**src/rtl/fsmd_pkg.sv**
```systemverilog
// fsmd_pkg: shared state codes and width helper for the scheduled datapath
package fsmd_pkg;
    localparam int STATE_W = 3;
    typedef enum logic [STATE_W-1:0] {
        IDLE = 3'd0,
        S1   = 3'd1,
        S2   = 3'd2,
        S3   = 3'd3,
        S4   = 3'd4,
        DONE = 3'd5
    } state_t;
    function automatic int full_width(input int w);
        return 2 * w + 3;
    endfunction
endpackage

```
**src/rtl/fsmd_sched_ctrl.sv**
```systemverilog
// fsmd_sched_ctrl: schedule sequencer with busy/done decode
module fsmd_sched_ctrl
    import fsmd_pkg::*;
(
    input  logic               clock,
    input  logic               reset,
    input  logic               start,
    output logic [STATE_W-1:0] state,
    output logic               busy,
    output logic               done
);
    logic [STATE_W-1:0] state_d, state_q;
    logic               busy_d, busy_q;
    // walk the fixed schedule; unused codes fall back to IDLE
    always_comb begin
        state_d = state_q == IDLE ? (start ? S1 : IDLE) :
                  state_q == S1   ? S2 :
                  state_q == S2   ? S3 :
                  state_q == S3   ? S4 :
                  state_q == S4   ? DONE : IDLE;
        busy_d  = state_d != IDLE;
    end
    // state and registered busy flag
    always_ff @(posedge clock or negedge reset) begin
        if (!reset) begin
            state_q <= IDLE;
            busy_q  <= 1'b0;
        end else begin
            state_q <= state_d;
            busy_q  <= busy_d;
        end
    end
    assign state = state_q;
    assign busy  = busy_q;
    assign done  = state_q == DONE;
endmodule

```
**src/rtl/fsmd_sched_dp.sv**
```systemverilog
// fsmd_sched_dp: computes (a+b+c)*e and (a+b+c)*(c+d) over a fixed schedule
module fsmd_sched_dp
    import fsmd_pkg::*;
#(
    parameter int WIDTH = 4,
    parameter int RW    = 2 * WIDTH + 3
) (
    input  logic               clock,
    input  logic               reset,
    input  logic               start,
    input  logic               acc,
    input  logic [WIDTH-1:0]   a,
    input  logic [WIDTH-1:0]   b,
    input  logic [WIDTH-1:0]   c,
    input  logic [WIDTH-1:0]   d,
    input  logic [WIDTH-1:0]   e,
    output logic               busy,
    output logic               done,
    output logic [RW-1:0]      y1,
    output logic [RW-1:0]      y2,
    output logic               ovf,
    output logic [STATE_W-1:0] state
);
    localparam int FW = full_width(WIDTH);
    localparam int RD = WIDTH + 2;
    logic [STATE_W-1:0] st;
    logic               go;
    logic [RD-1:0]      r1_d, r1_q, r2_d, r2_q, r3_d, r3_q;
    logic [WIDTH-1:0]   b_d, b_q, d_d, d_q, e_d, e_q;
    logic               acc_d, acc_q, ovf_d, ovf_q;
    logic [RW-1:0]      y1_d, y1_q, y2_d, y2_q;
    logic [FW-1:0]      p1, p2;
    logic [RW:0]        acc_sum;

    fsmd_sched_ctrl u_ctrl (
        .clock (clock),
        .reset (reset),
        .start (start),
        .state (st),
        .busy  (busy),
        .done  (done)
    );

    assign go = st == IDLE && start;

    // schedule the working registers and form the S4 results
    always_comb begin
        p1      = FW'(r1_q) * FW'(r3_q);
        p2      = FW'(r1_q) * FW'(r2_q);
        acc_sum = {1'b0, y1_q} + {1'b0, p1[RW-1:0]};
        r1_d    = go ? {2'b0, a} : st == S1 ? r1_q + r2_q : st == S3 ? r1_q + r3_q : r1_q;
        r2_d    = go ? {2'b0, c} : st == S2 ? r2_q + r3_q : r2_q;
        r3_d    = st == S1 ? {2'b0, d_q} : st == S2 ? {2'b0, b_q} : st == S3 ? {2'b0, e_q} : r3_q;
        b_d     = go ? b : b_q;
        d_d     = go ? d : d_q;
        e_d     = go ? e : e_q;
        acc_d   = go ? acc : acc_q;
        y1_d    = st == S4 ? (acc_q ? acc_sum[RW-1:0] : p1[RW-1:0]) : y1_q;
        y2_d    = st == S4 ? p2[RW-1:0] : y2_q;
        ovf_d   = go ? 1'b0 :
                  st == S4 ? (|(p1 >> RW)) | (|(p2 >> RW)) | (acc_q & acc_sum[RW]) : ovf_q;
    end

    // datapath registers, cleared asynchronously
    always_ff @(posedge clock or negedge reset) begin
        if (!reset) begin
            r1_q  <= '0;
            r2_q  <= '0;
            r3_q  <= '0;
            b_q   <= '0;
            d_q   <= '0;
            e_q   <= '0;
            acc_q <= 1'b0;
            y1_q  <= '0;
            y2_q  <= '0;
            ovf_q <= 1'b0;
        end else begin
            r1_q  <= r1_d;
            r2_q  <= r2_d;
            r3_q  <= r3_d;
            b_q   <= b_d;
            d_q   <= d_d;
            e_q   <= e_d;
            acc_q <= acc_d;
            y1_q  <= y1_d;
            y2_q  <= y2_d;
            ovf_q <= ovf_d;
        end
    end

    assign y1    = y1_q;
    assign y2    = y2_q;
    assign ovf   = ovf_q;
    assign state = st;
endmodule

```
**config.mk**
```make
export PLATFORM = asap7
export DESIGN_NAME = fsmd_sched_dp
export DESIGN_NICKNAME = d
export VERILOG_FILES = /design/src/rtl/fsmd_pkg.sv /design/src/rtl/fsmd_sched_ctrl.sv /design/src/rtl/fsmd_sched_dp.sv
export SDC_FILE = /design/constraint.sdc
export NUM_CORES = 1
export LEC_CHECK = 0
export ABC_AREA = 1
export CORE_MARGIN = 1
export CORE_UTILIZATION = 35
export CORNER = TC
export CTS_BUF_LIST = BUFx2_ASAP7_75t_R
export CTS_CLUSTER_DIAMETER = 10
export CTS_CLUSTER_SIZE = 8
export DETAILED_ROUTE_END_ITERATION = 16
export DONT_BUFFER_PORTS = 1
export GPL_ROUTABILITY_DRIVEN = 1
export HOLD_SLACK_MARGIN = 12.0
export PLACE_DENSITY_LB_ADDON = 0.1
export SETUP_SLACK_MARGIN = 40.0
export SYNTH_ARGS = -nofsm -noshare
export SYNTH_HDL_FRONTEND = slang
export SYNTH_SLANG_ARGS = --single-unit
```
**constraint.sdc**
```tcl
# times in ps, capacitances in fF
create_clock -name clock -period 611 [get_ports clock]
set_clock_uncertainty 15 [all_clocks]
set_input_delay 30.55 -clock clock [delete_from_list [all_inputs] [get_ports clock]]
set_output_delay 30.55 -clock clock [all_outputs]
set_load 3 [all_outputs]
```
**asap7_excerpts/config.mk**
```make
# Some lines of asap7/config.mk
# The design's config.mk overrides what is set with ?=.
export DONT_USE_CELLS          = *x1p*_ASAP7* *xp*_ASAP7*
export DONT_USE_CELLS          += SDF* ICG*
export IO_PLACER_H             ?= M4
export IO_PLACER_V             ?= M5
export PLACE_DENSITY ?= 0.60
export MIN_ROUTING_LAYER       ?= M2
export MIN_CLK_ROUTING_LAYER   ?= M4
export MAX_ROUTING_LAYER       ?= M7
```
**asap7_excerpts/tech.lef**
```lef
# Some lines of asap7/lef/asap7_tech_1x_201209.lef
LAYER M2
  TYPE ROUTING ;
  DIRECTION HORIZONTAL ;
  WIDTH 0.018 ;
  PITCH 0.045 0.036 ;
END M2
LAYER M3
  TYPE ROUTING ;
  DIRECTION VERTICAL ;
  PITCH 0.036 ;
  WIDTH 0.018 ;
END M3
LAYER M4
  TYPE ROUTING ;
  DIRECTION HORIZONTAL ;
  PITCH 0.048 ;
  WIDTH 0.024 ;
END M4
LAYER M5
  TYPE ROUTING ;
  DIRECTION VERTICAL ;
  PITCH 0.048 ;
  WIDTH 0.024 ;
END M5
LAYER M6
  TYPE ROUTING ;
  DIRECTION HORIZONTAL ;
  PITCH 0.064 ;
  WIDTH 0.032 ;
END M6
LAYER M7
  TYPE ROUTING ;
  DIRECTION VERTICAL ;
  PITCH 0.064 ;
  WIDTH 0.032 ;
  TYPE ROUTING ;
  DIRECTION VERTICAL ;
END M7
# Some lines of asap7/lef/asap7sc7p5t_28_R_1x_220121a.lef
SITE asap7sc7p5t
  CLASS CORE ;
  SIZE 0.054 BY 0.270 ;
END asap7sc7p5t
```
**asap7_excerpts/setRC.tcl**
```tcl
# Some lines of asap7/setRC.tcl
# kohm/um and fF/um, for estimates until the routed wires are extracted.
set_layer_rc -layer M2 -resistance 4.62311E-02 -capacitance 1.84542E-01
set_layer_rc -layer M3 -resistance 3.63251E-02 -capacitance 1.53955E-01
set_layer_rc -layer M4 -resistance 2.03083E-02 -capacitance 1.89434E-01
set_layer_rc -layer M5 -resistance 1.93005E-02 -capacitance 1.71593E-01
set_layer_rc -layer M6 -resistance 1.18619E-02 -capacitance 1.76146E-01
set_layer_rc -layer M7 -resistance 1.25311E-02 -capacitance 1.47030E-01
set_wire_rc -signal -resistance 3.23151E-02 -capacitance 1.73323E-01
set_wire_rc -clock -resistance 5.13971E-02 -capacitance 1.44549E-01
```
**asap7_excerpts/cells.lib**
```liberty
/* Parts of the Liberty data used for synthesis and timing (excerpt, values as in the source). It
   holds, for a selection of cell families, the type with the most total area after synthesis of the
   first run. It also covers part of the worst setup path after layout of the first run. Delay
   tables are given for some arcs of that path. Of an arc's conditions, only those that set its
   delay on the path are kept. Further tables are examples, with their first few index points only.
   All files have the units and conditions of the first. Other cells, attributes and tables are
   omitted. */
/* asap7/lib/NLDM/asap7sc7p5t_INVBUF_RVT_TT_nldm_220122.lib.gz */
library (asap7sc7p5t_INVBUF_RVT_TT_nldm_211120) {
  delay_model : table_lookup;
  capacitive_load_unit (1,ff);
  leakage_power_unit : "1pW";
  time_unit : "1ps";
  voltage_unit : "1V";
  input_threshold_pct_fall : 50;
  input_threshold_pct_rise : 50;
  nom_temperature : 25;
  nom_voltage : 0.7;
  output_threshold_pct_fall : 50;
  output_threshold_pct_rise : 50;
  slew_lower_threshold_pct_fall : 10;
  slew_lower_threshold_pct_rise : 10;
  slew_upper_threshold_pct_fall : 90;
  slew_upper_threshold_pct_rise : 90;
  operating_conditions (PVT_0P7V_25C) {
    process : 1;
    temperature : 25;
    voltage : 0.7;
  }
  lu_table_template (delay_template_7x7_x1) {
    variable_1 : input_net_transition;
    variable_2 : total_output_net_capacitance;
  }
  cell (INVx1_ASAP7_75t_R) {
    area : 0.04374;
    leakage_power () {
      value : 51.1588;
    }
    pin (Y) {
      direction : output;
      function : "!A";
      timing () {
        related_pin : "A";
        timing_sense : negative_unate;
        timing_type : combinational;
        cell_fall (delay_template_7x7_x1) {
          index_1 ("5, 10, 20, 40, 80, 160, 320");
          index_2 ("0.72, 1.44, 2.88, 5.76, 11.52, 23.04, 46.08");
          values ( \
            "6.00518, 8.39622, 13.0781, 22.4237, 41.1426, 78.379, 153.031", \
            "7.71302, 10.1596, 14.8368, 24.1492, 42.761, 80.0613, 154.617", \
            "10.1061, 13.3743, 18.4017, 27.697, 46.399, 83.5346, 158.105", \
            "13.269, 17.8226, 24.5832, 35.049, 53.655, 90.7296, 165.181", \
            "17.3575, 23.7179, 33.1966, 47.1425, 68.0362, 105.158, 179.514", \
            "22.5185, 31.2389, 44.3655, 63.7283, 92.1292, 134.491, 208.906", \
            "28.6074, 40.4989, 58.5851, 85.3283, 124.678, 182.428, 267.697" \
          );
        }
      }
    }
    pin (A) {
      direction : input;
      capacitance : 0.619928;
      rise_capacitance : 0.619928;
      fall_capacitance : 0.619647;
    }
  }
}
/* asap7/lib/NLDM/asap7sc7p5t_SEQ_RVT_TT_nldm_220123.lib */
library (asap7sc7p5t_SEQ_RVT_TT_nldm_220123) {
  power_lut_template (passive_power_template_7x1) {
    variable_1 : input_transition_time;
  }
  cell (DFFASRHQNx1_ASAP7_75t_R) {
    area : 0.37908;
    leakage_power () {
      value : 288.555;
    }
    pin (QN) {
      direction : output;
      function : "IQN";
    }
    pin (CLK) {
      direction : input;
      capacitance : 0.462899;
      rise_capacitance : 0.462899;
      fall_capacitance : 0.461096;
      internal_power () {
        when : "(!D * !RESETN * !SETN * !QN)";
        rise_power (passive_power_template_7x1) {
          index_1 ("5, 10");
          values ( \
            "0.267014, 0.264108" \
          );
        }
      }
    }
    pin (D) {
      direction : input;
      capacitance : 0.561679;
      rise_capacitance : 0.561679;
      fall_capacitance : 0.558755;
    }
    pin (RESETN) {
      direction : input;
      capacitance : 0.73979;
      rise_capacitance : 0.73979;
      fall_capacitance : 0.737324;
    }
    pin (SETN) {
      direction : input;
      capacitance : 1.07945;
      rise_capacitance : 1.07724;
      fall_capacitance : 1.07945;
    }
    ff (IQN,IQNN) {
      clear : "!SETN";
      clocked_on : "CLK";
      next_state : "!D";
      preset : "!RESETN";
    }
  }
}
/* asap7/lib/NLDM/asap7sc7p5t_SIMPLE_RVT_TT_nldm_211120.lib.gz */
library (asap7sc7p5t_SIMPLE_RVT_TT_nldm_211120) {
  lu_table_template (delay_template_7x7_x1) {
    variable_1 : input_net_transition;
    variable_2 : total_output_net_capacitance;
  }
  cell (FAx1_ASAP7_75t_R) {
    area : 0.20412;
    leakage_power () {
      value : 212.189;
    }
    pin (CON) {
      direction : output;
      function : "(!A * !B) + (!A * !CI) + (!B * !CI)";
    }
    pin (SN) {
      direction : output;
      function : "(A * B * !CI) + (A * !B * CI) + (!A * B * CI) + (!A * !B * !CI)";
    }
    pin (A) {
      direction : input;
      capacitance : 1.82696;
      rise_capacitance : 1.82329;
      fall_capacitance : 1.82696;
    }
    pin (B) {
      direction : input;
      capacitance : 1.99671;
      rise_capacitance : 1.99586;
      fall_capacitance : 1.99671;
    }
    pin (CI) {
      direction : input;
      capacitance : 1.49446;
      rise_capacitance : 1.4923;
      fall_capacitance : 1.49446;
    }
  }
  cell (NOR2x1_ASAP7_75t_R) {
    area : 0.08748;
    leakage_power () {
      value : 82.0628;
    }
    pin (Y) {
      direction : output;
      function : "(!A * !B)";
    }
    pin (A) {
      direction : input;
      capacitance : 1.00136;
      rise_capacitance : 0.963743;
      fall_capacitance : 1.00136;
    }
    pin (B) {
      direction : input;
      capacitance : 1.01718;
      rise_capacitance : 1.01718;
      fall_capacitance : 1.01471;
    }
  }
  cell (XOR2x2_ASAP7_75t_R) {
    area : 0.16038;
    leakage_power () {
      value : 239.295;
    }
    pin (Y) {
      direction : output;
      function : "(A * !B) + (!A * B)";
      timing () {
        related_pin : "B";
        timing_sense : positive_unate;
        timing_type : combinational;
        when : "!A";
        cell_fall (delay_template_7x7_x1) {
          index_1 ("5, 10, 20, 40, 80, 160, 320");
          index_2 ("1.44, 2.88, 5.76, 11.52, 23.04, 46.08, 92.16");
          values ( \
            "26.3163, 29.9413, 35.8471, 46.0976, 65.2589, 102.847, 177.77", \
            "27.651, 31.2675, 37.1848, 47.4353, 66.589, 104.188, 179.11", \
            "30.3008, 33.9203, 39.8273, 50.0869, 69.2423, 106.842, 181.77", \
            "35.2004, 38.8317, 44.7506, 55.0237, 74.188, 111.751, 186.679", \
            "42.8682, 46.6986, 52.813, 63.2617, 82.516, 120.114, 195.041", \
            "54.2925, 58.3857, 64.789, 75.5366, 94.9384, 132.657, 207.524", \
            "70.1534, 74.7262, 81.6988, 92.8974, 112.552, 150.291, 225.404" \
          );
        }
      }
      timing () {
        related_pin : "B";
        timing_sense : negative_unate;
        timing_type : combinational;
        when : "A";
        cell_fall (delay_template_7x7_x1) {
          index_1 ("5, 10, 20, 40, 80, 160, 320");
          index_2 ("1.44, 2.88, 5.76, 11.52, 23.04, 46.08, 92.16");
          values ( \
            "26.5914, 29.5925, 34.7584, 44.3622, 63.1883, 100.666, 175.515", \
            "27.749, 30.7431, 35.9129, 45.5194, 64.3412, 101.821, 176.661", \
            "29.9044, 32.8951, 38.0709, 47.6777, 66.5028, 103.976, 178.83", \
            "33.2331, 36.2239, 41.3969, 50.9999, 69.7981, 107.265, 182.109", \
            "37.781, 40.801, 45.9753, 55.5822, 74.3946, 111.875, 186.721", \
            "43.6009, 46.625, 51.8348, 61.4783, 80.2838, 117.747, 192.6", \
            "50.3, 53.3806, 58.6279, 68.2781, 87.1245, 124.627, 199.555" \
          );
        }
      }
    }
    pin (A) {
      direction : input;
      capacitance : 0.920837;
      rise_capacitance : 0.839147;
      fall_capacitance : 0.920837;
    }
    pin (B) {
      direction : input;
      capacitance : 0.972031;
      rise_capacitance : 0.972031;
      fall_capacitance : 0.964337;
    }
  }
}
```
---- Use of the excerpt's cells after synthesis of the first run ----
instances and area
  cell                           number  total area (um^2)
  DFFASRHQNx1                    56      21.228
  NOR2x1                         98      8.573
  FAx1                           32      6.532
  XOR2x2                         32      5.132
  INVx1                          113     4.943
  types not in the excerpt (32)  304     31.114
  total                          635     77.522

---- Slew, load and delay along the final worst setup path of the first run ----
Loads are pin plus wire capacitance. Wire resistance can move a delay away from a plain table lookup.
start of the path
  path type ............................... reg-to-reg
  launch clock arrival .................... 64.2 ps
arc by arc
  cell         arc        edge in and out  wire delay to the input (ps)  input transition (ps)  fanout  load (fF)  cell delay (ps)
  DFFASRHQNx1  CLK -> QN  rise -> fall     0.0                           54.4                   3       3.07       81.6
  BUFx3        A -> Y     fall -> fall     0.3                           39.9                   2       2.96       30.5
  BUFx3        A -> Y     fall -> fall     0.3                           12.6                   1       0.96       18.5
  BUFx3        A -> Y     fall -> fall     0.1                           7.0                    3       3.37       20.1
  NOR2x1       A -> Y     fall -> rise     0.1                           12.5                   1       1.22       13.6
  XOR2x2       B -> Y     rise -> fall     0.1                           17.8                   2       1.48       29.5
  AO32x1       B2 -> Y    fall -> fall     0.1                           12.1                   2       1.69       35.1
  XOR2x2       B -> Y     fall -> fall     0.2                           18.6                   2       1.74       30.6
  AND2x4       B -> Y     fall -> fall     0.1                           13.0                   1       2.13       20.2
  FAx1         B -> CON   fall -> rise     0.2                           8.5                    1       0.79       22.2
  INVx1        A -> Y     rise -> fall     0.1                           36.0                   1       1.57       17.4
  FAx1         CI -> CON  fall -> rise     0.1                           19.4                   1       0.66       22.4
  INVx1        A -> Y     rise -> fall     0.0                           34.2                   1       1.60       17.2
  FAx1         CI -> CON  fall -> rise     0.1                           19.2                   1       0.79       23.4
  INVx1        A -> Y     rise -> fall     0.1                           35.8                   1       1.62       17.6
  FAx1         CI -> CON  fall -> rise     0.1                           19.8                   1       0.66       22.6
  INVx1        A -> Y     rise -> fall     0.0                           34.3                   1       1.63       17.3
  FAx1         CI -> CON  fall -> rise     0.1                           19.5                   1       1.58       29.9
  FAx1         CI -> CON  rise -> fall     0.1                           47.0                   1       1.04       28.2
  XOR2x2       B -> Y     fall -> rise     0.1                           33.0                   1       1.02       40.4
  XNOR2x2      A -> Y     rise -> rise     0.1                           11.2                   1       0.57       21.5
  AO21x1       A1 -> Y    rise -> rise     0.0                           8.8                    1       0.59       17.1
at the end point
  arrival ................................. 644.0 ps
  data required time ...................... 645.9 ps
  path slack .............................. 1.9 ps

==> results of run 1 <==
[metrics by stage]
step	hold WS [ps]	setup TNS (ps)	worst slack (ps)	area, um^2	power, W
global placement	-4.636	-1.338	-1.338	83.86	0.001217
detailed placement	-4.573	-13.58	-13.58	83.86	0.001223
CTS	13.75	0	2.630	95.46	0.001424
floorplan	-5.613	0	2.273	80.39	0.001116
global route	12.57	-95.99	-22.64	96.91	0.001529
finish	17.41	0	1.914	96.91	0.001458
[logic make-up (layout without fill, tap and decap cells)]
| logic type | count (synthesis) | count (layout) | synth area share, % |
|---|---|---|---|
| AOI/OAI and AO/OA | 153 | 153 | 21.57 |
| xor gates and xnor gates | 38 | 38 | 7.880 |
| adders and majority gates | 35 | 35 | 8.934 |
| buffers and inverters | 146 | 304 | 10.31 |
| DFF | 56 | 56 | 27.38 |
| other | 1 | 56 | 0.05642 |
| and+or+nand+nor | 206 | 206 | 23.87 |
[how the worst min path moves through the flow]
| stage | cells after the start | slack [ps] | end | startpoint |
|---|---|---|---|---|
| floorplan | 0 | -6 | acc_q | reset |
| global placement | 0 | -5 | y1[1] | reset |
| detailed placement | 0 | -5 | y1[1] | reset |
| CTS | 5 | 14 | r1_q[2] | a[2] |
| global route | 5 | 13 | r2_q[3] | c[3] |
| finish | 5 | 17 | r2_q[0] | c[0] |
[power groups by stage]
stage / registers, W / logic [W] / clock network [W]
after global routing: 0.000222 / 0.00125 / 0.0000552
final: 0.000218 / 0.00119 / 0.0000504
after floorplan: 0.000205 / 0.000912 / 0
after detailed placement: 0.000227 / 0.000996 / 0
after CTS: 0.000218 / 0.00115 / 0.0000522
after global placement: 0.000227 / 0.000990 / 0
[sequential cells by signal (all words and copies together) (netlist names)]
signal        count
b_q               4
d_q               4
u_ctrl.state      3
ovf               1
u_ctrl.busy       1
e_q               4
r3_q              4
r2_q              6
y2               11
acc_q             1
r1_q              6
y1               11
[layer usage]
metal	vias to the layer above	GRT usage, %
M7	-	0
M3	214	15.70
M5	0	0.9717
M2	3276	18.20
M6	0	0
M4	20	2.084
M1	2295	-
[layout make-up]
class | count | area, um^2 | share of cell area (%)
clock buffer | 6 | 0.4374 | 0.4513
clock inverter | 2 | 0.1895 | 0.1956
tie | 56 | 2.449 | 2.527
multi-input combinational | 432 | 49.18 | 50.74
inverter | 117 | 5.424 | 5.597
timing repair buffer | 179 | 14.86 | 15.33
tap | 108 | 3.149 | 3.250
sequential | 56 | 21.23 | 21.90
[layout by cell type (no fill, tap or decap), types with 7 or more instances in the layout]
cell,netlist,layout
AND2x2,31,26
BUFx3,5,65
INVx2,2,10
AO21x1,50,50
BUFx2,20,109
OAI21x1,30,30
FAx1,32,32
OA21x2,12,12
AO32x1,7,7
NAND2x1,36,32
AOI21x1,30,30
XOR2x2,32,32
DFFASRHQNx1,56,56
AO221x1,10,10
NOR2x2,4,10
AND3x1,24,23
NOR2x1,98,92
BUFx6f,1,9
INVx1,113,105
TIEHIx1,1,56
[timing repair]
action,CTS,global route
hold buffers,102,3
hold endpoints to repair,77,3
setup buffers,31,9
endpoints found under the setup margin,9,10
pin swaps,13,16
[critical path: cells and delay by family (launching register included)]
kind                       cells  cell delay (ps)
DFF                            1               82
AOI/OAI and AO/OA              2               52
xor gates and xnor gates       4              122
and+or+nand+nor                2               34
buffers and inverters          7              139
adders and majority gates      6              149
==> PnR_summary.wiki, run 1 <==
{| class="wikitable"
! Metric !! Value
|-
| Core Box Area || 216.5 um^2
|-
| Number of failing hold endpoints at the final stage || 0
|-
| Wl on M2 || 710 um
|-
| Relative slew slack || 38.43%
|-
| Depth of the worst register-to-register path || 21
|-
| Layout fillers || 1,160
|-
| Run status || completed
|-
| TritonCTS clock tree || done
|-
| Average cell area after synthesis || 0.1221 um^2
|-
| Number of detailed-routing iterations run before antenna repair || 4
|-
| DRC violation count after routing || 0
|-
| Category of the critical setup timing path || reg2reg
|-
| Clock latency at the later pin of the worst-skew pair || 66 ps
|-
| Placer's final routability congestion estimate || 0.5668
|-
| Power spent charging and discharging nets || 0.0007095 W
|-
| Leading post-synthesis cells by cell area || DFFASRHQNx1 27%, NOR2x1 11%, FAx1 8.4%
|-
| Area share of the leading cell type in the synthesized netlist || 27.38%
|-
| Kind of start point of the critical path || register
|-
| Internal power of the cells || 0.0007479 W
|-
| Iter 0 DRT Violations || 118
|-
| Floorplan die area || 285.0 um^2
|-
| Clock network fraction of total power || 3.5%
|-
| Top_reg_cell synth || DFFASRHQNx1
|-
| Remaining Overflow, GRT || 0
|-
| Floorplan die height || 16.88 um
|-
| Number of vias per cell || 6.072
|-
| Post-synthesis cell area || 77.52 um^2
|-
| Estimated wirelength of the detail-placed design || 1.349 mm
|-
| Termination of the worst setup path || y2[10]
|-
| Final core utilization || 44.76%
|-
| Top cell by count, worst path || FAx1
|-
| Number of different library cells in the post-synthesis netlist || 37
|-
| H-tree levels || 2
|-
| Worst path required time || 646 ps
|-
| Reg2reg start || r2_q[2]
|-
| Final ANT Viol Nets || 0
|-
| Ratio of total power to cell area || 15,040 nW/um^2
|-
| Max stage delay cell, worst path || DFFASRHQNx1
|-
| Layout Area Growth over Synthesis || 25.01%
|-
| Detailed-routed wire length on M3 || 872 um
|-
| DP Cell Count || 803
|-
| CP Launch Point || r2_q[2]
|-
| Most frequent cell after synthesis || INVx1
|-
| Count of final setup violators || 0
|-
| Net switching fraction of the power || 48.68%
|-
| Clock root buffer || BUFx2
|-
| Sequential area share after synthesis || 27.38%
|-
| Maximum cell stage delay along the critical path || 82 ps
|-
| Part of the total power dissipated in combinational logic || 81.6%
|-
| Clk slew on worst S/H paths || 54 ps
|-
| Critical path fanouts, max || 3
|-
| Max VDD drop || 4.162 mV
|-
| I/O pin count || 52
|-
| Number of max-slew violations in the final report || 0
|-
| Arrival time of data at the critical path endpoint || 644 ps
|-
| Total of max-cap violations || 0
|-
| Pin count of the biggest net entering global routing || 57
|-
| Slew at the pin closest to its max-slew limit || 197.0 ps
|-
| Ordered cell list for the critical path || BUFx3, BUFx3, BUFx3, NOR2x1, XOR2x2, AO32x1, XOR2x2, AND2x4, FAx1, INVx1, FAx1, INVx1, FAx1, INVx1, FAx1, INVx1, FAx1, FAx1, XOR2x2, XNOR2x2, AO21x1
|-
| FP Rows || 54
|-
| Final critical-path share of the clock period || 99.69%
|-
| Flop pwr share || 14.9%
|-
| Ys async rst share || 100.0%
|-
| Total clock buffers created by CTS || 5
|-
| Antenna fix cells || 0
|-
| Setup repair after global routing missed its margin || yes
|-
| Capturing element type of the critical path || register
|-
| Nets || 903
|-
| Total wire length after detailed routing || 1.722 mm
|-
| Most common library cells after synthesis || 113 x INVx1, 98 x NOR2x1, 56 x DFFASRHQNx1
|-
| Final cell count without fillers || 956
|-
| Lkg Pwr || 73.16 nW
|-
| Port bufs || 0
|-
| Share of post-route cells with drive strength above 1 || 36.20%
|-
| Worst Hold Class || in2reg
|-
| Global-route wire length before repair || 2.806 mm
|-
| Synth area leader || DFFASRHQNx1
|-
| Starting density of the core || 35.80%
|-
| Total clock sinks || 56
|-
| Number of instances in the synthesized netlist || 635
|-
| Crit Reg-Reg Endpoint || y2[10]
|-
| Die boundary width || 16.88 um
|-
| WL M4 || 119 um
|-
| Worst R2R Setup Slack || 2 ps
|-
| GRT Total Usage || 7.619%
|-
| Max Freq || 1642 MHz
|-
| Via count of the first global-routing pass || 5,579
|-
| Top routing layer used || M5
|-
| Number of buffers on the longest clock path || 2
|-
| Fin crit period || 609.1 ps
|-
| Flip-flop and latch count after synthesis || 56
|-
| Wirelength per Cell || 1.801 um
|-
| Number of warnings reported in the yosys synthesis log || 1
|-
| Total via count after detailed routing || 5,805
|}
No activity file was read; power rests on OpenSTA's default activity.
==> inputs of run 2 (changes only) <==
Settings changed: CAP_MARGIN set to 25, SYNTH_HIERARCHICAL set to 1, SYNTH_MINIMUM_KEEP_SIZE set to 0.
==> run 2 against run 1 <==
  * Final cell count up 0.52%
  * Sequential share of layout area decreased by 0.17 points
  * Fmax up 1.3%
  * Synthesized cell count is the same
  * First-iteration DRC count grew 2.5%
  * Flip-flop and latch count unchanged
  * Via count is 1.5% lower
  * Critical path type unchanged
==> PnR_summary.wiki, run 2 <==
{| class="wikitable"
! Metric !! Value
|-
| Clock root buffer || BUFx2
|-
| Critical path fanouts, max || 5
|-
| Number of vias per cell || 5.950
|-
| Termination of the worst setup path || y2[10]
|-
| Ys async rst share || 100.0%
|-
| H-tree levels || 2
|-
| Setup ws final || 10.03 ps
|-
| Most frequent cell after synthesis || INVx1
|-
| Average cell area after synthesis || 0.1231 um^2
|-
| Port bufs || 0
|-
| Kind of start point of the critical path || register
|-
| Clk slew on worst S/H paths || 58 ps
|-
| Number of buffers on the longest clock path || 2
|-
| Relative slew slack || 34.50%
|-
| Fin Hold WS || 17.36 ps
|-
| Wl on M2 || 671 um
|-
| Depth of the worst register-to-register path || 21
|-
| Worst Hold Class || in2reg
|-
| Starting density of the core || 35.31%
|-
| Clock latency at the later pin of the worst-skew pair || 68 ps
|-
| Number of max-slew violations in the final report || 0
|-
| Number of detailed-routing iterations run before antenna repair || 4
|-
| Most common library cell in the layout ignoring fill and taps || BUFx2
|-
| Global-route wire length before repair || 2.733 mm
|-
| Number of instances in the synthesized netlist || 635
|-
| Flip-flop and latch count after synthesis || 56
|-
| Max Freq || 1664 MHz
|-
| Number of warnings reported in the yosys synthesis log || 33
|-
| Fin crit period || 601.0 ps
|-
| Place WS || 1.524 ps
|-
| Arrival time of data at the critical path endpoint || 635 ps
|-
| Layout Area Growth over Synthesis || 25.00%
|-
| Leading post-synthesis cells by cell area || DFFASRHQNx1 27%, NOR2x1 12%, FAx1 8.6%
|-
| GRT Total Usage || 7.318%
|-
| Antenna fix cells || 0
|-
| Final critical-path share of the clock period || 98.36%
|-
| Post-synthesis cell area || 78.15 um^2
|-
| Iter 0 DRT Violations || 121
|-
| Number of different library cells in the post-synthesis netlist || 43
|-
| Count of final setup violators || 0
|-
| Nets || 907
|-
| Category of the critical setup timing path || reg2reg
|-
| Wirelength per Cell || 1.709 um
|-
| Floorplan die height || 16.94 um
|-
| WL M4 || 90 um
|-
| Final sum of negative setup slack || 0 ps
|-
| Detailed-routed wire length on M3 || 857 um
|-
| Synth area leader || DFFASRHQNx1
|-
| Total wire length after detailed routing || 1.642 mm
|-
| TritonCTS clock tree || done
|-
| FP Rows || 55
|-
| Crit Reg-Reg Endpoint || y2[10]
|-
| Via count of the first global-routing pass || 5,674
|-
| Final core utilization || 44.14%
|-
| Slew at the pin closest to its max-slew limit || 209.6 ps
|-
| Total clock buffers created by CTS || 5
|-
| Number of failing hold endpoints at the final stage || 0
|-
| Capturing element type of the critical path || register
|-
| Total of max-cap violations || 0
|-
| Placer's final routability congestion estimate || 0.5459
|-
| Core Box Area || 221.3 um^2
|-
| DRC violation count after routing || 0
|-
| Total clock sinks || 56
|-
| Area share of the leading cell type in the synthesized netlist || 27.16%
|-
| Run status || completed
|-
| Worst R2R Setup Slack || 10 ps
|-
| Pin count of the biggest net entering global routing || 57
|-
| Estimated wirelength of the detail-placed design || 1.268 mm
|-
| Most common library cells after synthesis || 113 x INVx1, 103 x NOR2x1, 56 x DFFASRHQNx1
|-
| Setup repair after global routing missed its margin || yes
|-
| Floorplan die area || 287.0 um^2
|-
| Final ANT Viol Nets || 0
|-
| Remaining Overflow, GRT || 0
|-
| Die boundary width || 16.94 um
|-
| Worst path required time || 645 ps
|-
| Sequential area share after synthesis || 27.16%
|-
| Share of post-route cells with drive strength above 1 || 35.96%
|-
| I/O pin count || 52
|-
| CP Launch Point || r2_q[2]
|-
| Layout fillers || 1,181
|-
| Commonest cells after routing, fill and taps aside || 119 x BUFx2, 106 x INVx1, 95 x NOR2x1
|-
| Top_reg_cell synth || DFFASRHQNx1
|-
| Reg2reg start || r2_q[2]
|-
| Total via count after detailed routing || 5,718
|}
-- run 2: cell types whose count changed after synthesis, sizes merged, moves of 3 or more --
cell	change
AND3	+3
AO21	-6
AOI221	+4
NAND2	+5
NOR2	+6
OA21	-3
OA211	+3
OAI21	-4
-- run 2: how the worst min path moves through the flow --
stage          start       to  slack, ps  depth (start not counted)
2_1_floorplan  reset    acc_q         -6                          0
3_3_place_gp   reset    y1[5]         -4                          0
3_5_place_dp   reset    y1[5]         -4                          0
4_1_cts         a[2]  r1_q[2]         14                          5
5_1_grt         a[3]  r1_q[3]         14                          5
6_report       start      ovf         17                          4
-- run 2: layer usage --
| layer | vias up | part of all wire [%] | track usage (%) |
|---|---|---|---|
| M1 | 2289 | - | - |
| M3 | 212 | 52 | 15.63 |
| M2 | 3190 | 41 | 17.16 |
| M6 | 0 | 0 | 0 |
| M7 | - | 0 | 0 |
| M5 | 0 | 1.3 | 1.011 |
| M4 | 27 | 5.5 | 1.595 |
-- run 2: through the flow --
step                instances  area (um^2)
floorplan                 689        81.24
global placement          806        84.83
detailed placement        806        84.83
CTS                       937        95.02
global route              961        97.69
finish                    961        97.69
-- run 2: critical path, cell delays in order (launching register included) --
cell and delay [ps]:
DFFASRHQNx1 76, BUFx6f 27, INVx2 9, AO22x2 24
AND2x2 21, XOR2x2 28, XOR2x2 35, XOR2x2 30
AND2x4 20, FAx1 21, INVx1 17, FAx1 23
INVx1 17, FAx1 22, INVx1 17, FAx1 22
INVx1 19, FAx1 33, FAx1 27, XOR2x2 33
XNOR2x2 28, AO21x1 17
-- run 2: area by class of cell --
type,count,area [um^2],area share (%)
Multi-Input combinational cell,431,49.56,50.73
Sequential cell,56,21.23,21.73
Timing Repair Buffer,182,15.10,15.46
Inverter,118,5.497,5.627
Tap cell,110,3.208,3.284
Tie cell,56,2.449,2.507
Clock buffer,5,0.3645,0.3731
Clock inverter,3,0.2770,0.2836
-- run 2: what timing repair did --
item	CTS	global route
pin swaps	27	22
hold buffers	114	2
setup buffers	9	22
endpoints found under the hold margin	79	2
setup endpoints to repair	9	9
-- run 2: cell families after synthesis --
logic type      count (synthesis)  synth area share [%]
compound gates                141                 20.28
xor+xnor                       38                 7.854
fa+ha+maj                      34                 8.787
buf+inv                       146                 10.34
flops                          56                 27.16
other cells                     2                0.1119
simple gates                  218                 25.47
Power of run 2 is not shown: default switching activity piles up to over one toggle a cycle in this logic, so the estimate is an artifact.
==> inputs of run 3 (changes only) <==
Settings changed: SETUP_SLACK_MARGIN 40.0 to unset.
==> run 3 against run 2 <==
  * Utilization down 0.26 points
  * Sequential share of layout area up 0.13 points
  * Global-route usage is essentially flat
  * Hold slack lost 1.2 ps
  * First-iteration DRC count rose by 2.5%
  * Non-clock buffer count fell by 2
  * Critical path depth is 2 lower
  * Worst setup slack lost 7.4 ps
  * Routed wire length increased by 1.3%
  * Via count up 1.4%
  * Final cell count fell by 0.21%
  * Critical path type unchanged
  * Critical endpoint unchanged
==> PnR_summary.wiki, run 3 (same netlist as run 2, synthesis figures left out) <==
{| class="wikitable"
! Metric !! Value
|-
| Run status || completed
|-
| GRT Total Usage || 7.278%
|-
| Commonest cells after routing, fill and taps aside || 117 x BUFx2, 107 x INVx1, 98 x NOR2x1
|-
| WL M4 || 101 um
|-
| Critical path fanouts, max || 3
|-
| Clock root buffer || BUFx2
|-
| Number of buffers on the longest clock path || 2
|-
| Max Freq || 1644 MHz
|-
| H-tree levels || 2
|-
| Setup repair after global routing missed its margin || yes
|-
| Floorplan die area || 287.0 um^2
|-
| Remaining Overflow, GRT || 0
|-
| Layout Area Growth over Synthesis || 24.27%
|-
| Number of detailed-routing iterations run before antenna repair || 4
|-
| Category of the critical setup timing path || reg2reg
|-
| Iter 0 DRT Violations || 124
|-
| Worst Hold Class || in2reg
|-
| Detailed-routed wire length on M3 || 867 um
|-
| Kind of start point of the critical path || register
|-
| Total clock buffers created by CTS || 5
|-
| FP Rows || 55
|-
| Depth of the worst register-to-register path || 19
|-
| Count of final setup violators || 0
|-
| Worst path required time || 645 ps
|-
| Share of post-route cells with drive strength above 1 || 35.45%
|-
| Clk slew on worst S/H paths || 55 ps
|-
| Die boundary width || 16.94 um
|-
| Arrival time of data at the critical path endpoint || 643 ps
|-
| CP Launch Point || r2_q[2]
|-
| Port bufs || 0
|-
| Number of max-slew violations in the final report || 0
|-
| Wirelength per Cell || 1.735 um
|-
| Worst R2R Setup Slack || 3 ps
|-
| Starting density of the core || 35.31%
|-
| Placer's final routability congestion estimate || 0.5506
|-
| Total via count after detailed routing || 5,799
|-
| Clock latency at the later pin of the worst-skew pair || 67 ps
|-
| I/O pin count || 52
|-
| Final ANT Viol Nets || 0
|-
| Most common library cell in the layout ignoring fill and taps || BUFx2
|-
| Estimated wirelength of the detail-placed design || 1.277 mm
|-
| TritonCTS clock tree || done
|-
| Termination of the worst setup path || y2[10]
|-
| Via count of the first global-routing pass || 5,622
|-
| DRC violation count after routing || 0
|-
| Number of vias per cell || 6.047
|-
| Crit Reg-Reg Endpoint || y2[10]
|-
| Floorplan die height || 16.94 um
|-
| Final sum of negative setup slack || 0 ps
|-
| Reg2reg start || r2_q[2]
|-
| Relative slew slack || 31.64%
|-
| Slew at the pin closest to its max-slew limit || 218.8 ps
|-
| Total of max-cap violations || 0
|-
| Final core utilization || 43.88%
|-
| Number of failing hold endpoints at the final stage || 0
|-
| Nets || 905
|-
| Pin count of the biggest net entering global routing || 57
|-
| Antenna fix cells || 0
|-
| Wl on M2 || 673 um
|-
| Core Box Area || 221.3 um^2
|-
| Total wire length after detailed routing || 1.664 mm
|-
| Capturing element type of the critical path || register
|-
| Global-route wire length before repair || 2.700 mm
|-
| Total clock sinks || 56
|-
| Fin crit period || 608.4 ps
|-
| Fin Hold WS || 16.15 ps
|-
| Final critical-path share of the clock period || 99.57%
|}
## run 3: changes by cell type in the layout (fill, tap and decap cells not counted), sizes merged
cell,delta
BUF,-2
## run 3: worst min-delay path by stage
stage,startpoint,endpoint,cells after the start
2_1_floorplan,reset,acc_q,0
3_3_place_gp,reset,y1[5],0
3_5_place_dp,reset,y1[5],0
4_1_cts,start,u_ctrl/state[0],6
5_1_grt,a[1],r1_q[1],5
6_report,start,u_ctrl/state[0],6
## run 3: layer usage
metal / part of all wire (%) / vias to the layer above / global-route usage, %
M4: 6.1 / 26 / 1.842
M7: 0 / - / 0
M2: 40 / 3285 / 16.56
M6: 0 / 0 / 0
M1: - / 2287 / -
M3: 52 / 201 / 15.75
M5: 1.3 / 0 / 1.011
## run 3: layout make-up
type                       count  area (um^2)
fill                        1191        124.2
multi-input combinational    431        49.37
sequential                    56        21.23
timing repair buffer         180        14.81
inverter                     118        5.409
tap                          110        3.208
tie                           56        2.449
clock buffer                   5       0.3645
clock inverter                 3       0.2770
## run 3: metrics by stage
stage / setup WS [ps] / std cells / instance area, um^2
floorplan: 1.183 / 689 / 80.67
global placement: 2.741 / 809 / 84.53
detailed placement: -1.007 / 809 / 84.53
CTS: 0.2931 / 934 / 94.03
global route: -21.91 / 959 / 97.12
finish: 2.628 / 959 / 97.12
## run 3: critical path, stage by stage, from the launching register on
cell and delay, ps:
DFFASRHQNx1 89, BUFx3 35, NOR2x2 12, FAx1 40, INVx1 18, FAx1 42, INVx1 19, FAx1 40
INVx1 20, FAx1 26, INVx1 17, FAx1 23, INVx1 17, FAx1 22, INVx1 19, FAx1 33
FAx1 26, XOR2x2 40, XNOR2x2 21, AO21x1 17
## run 3: repair_timing
item                       CTS  global route
setup endpoints to repair    4             7
hold endpoints to repair    79             0
cloned                       0             1
hold buffers               113             0
setup buffers                4            24
pin swaps                    7            29
Power of run 3 is left out for the same reason.
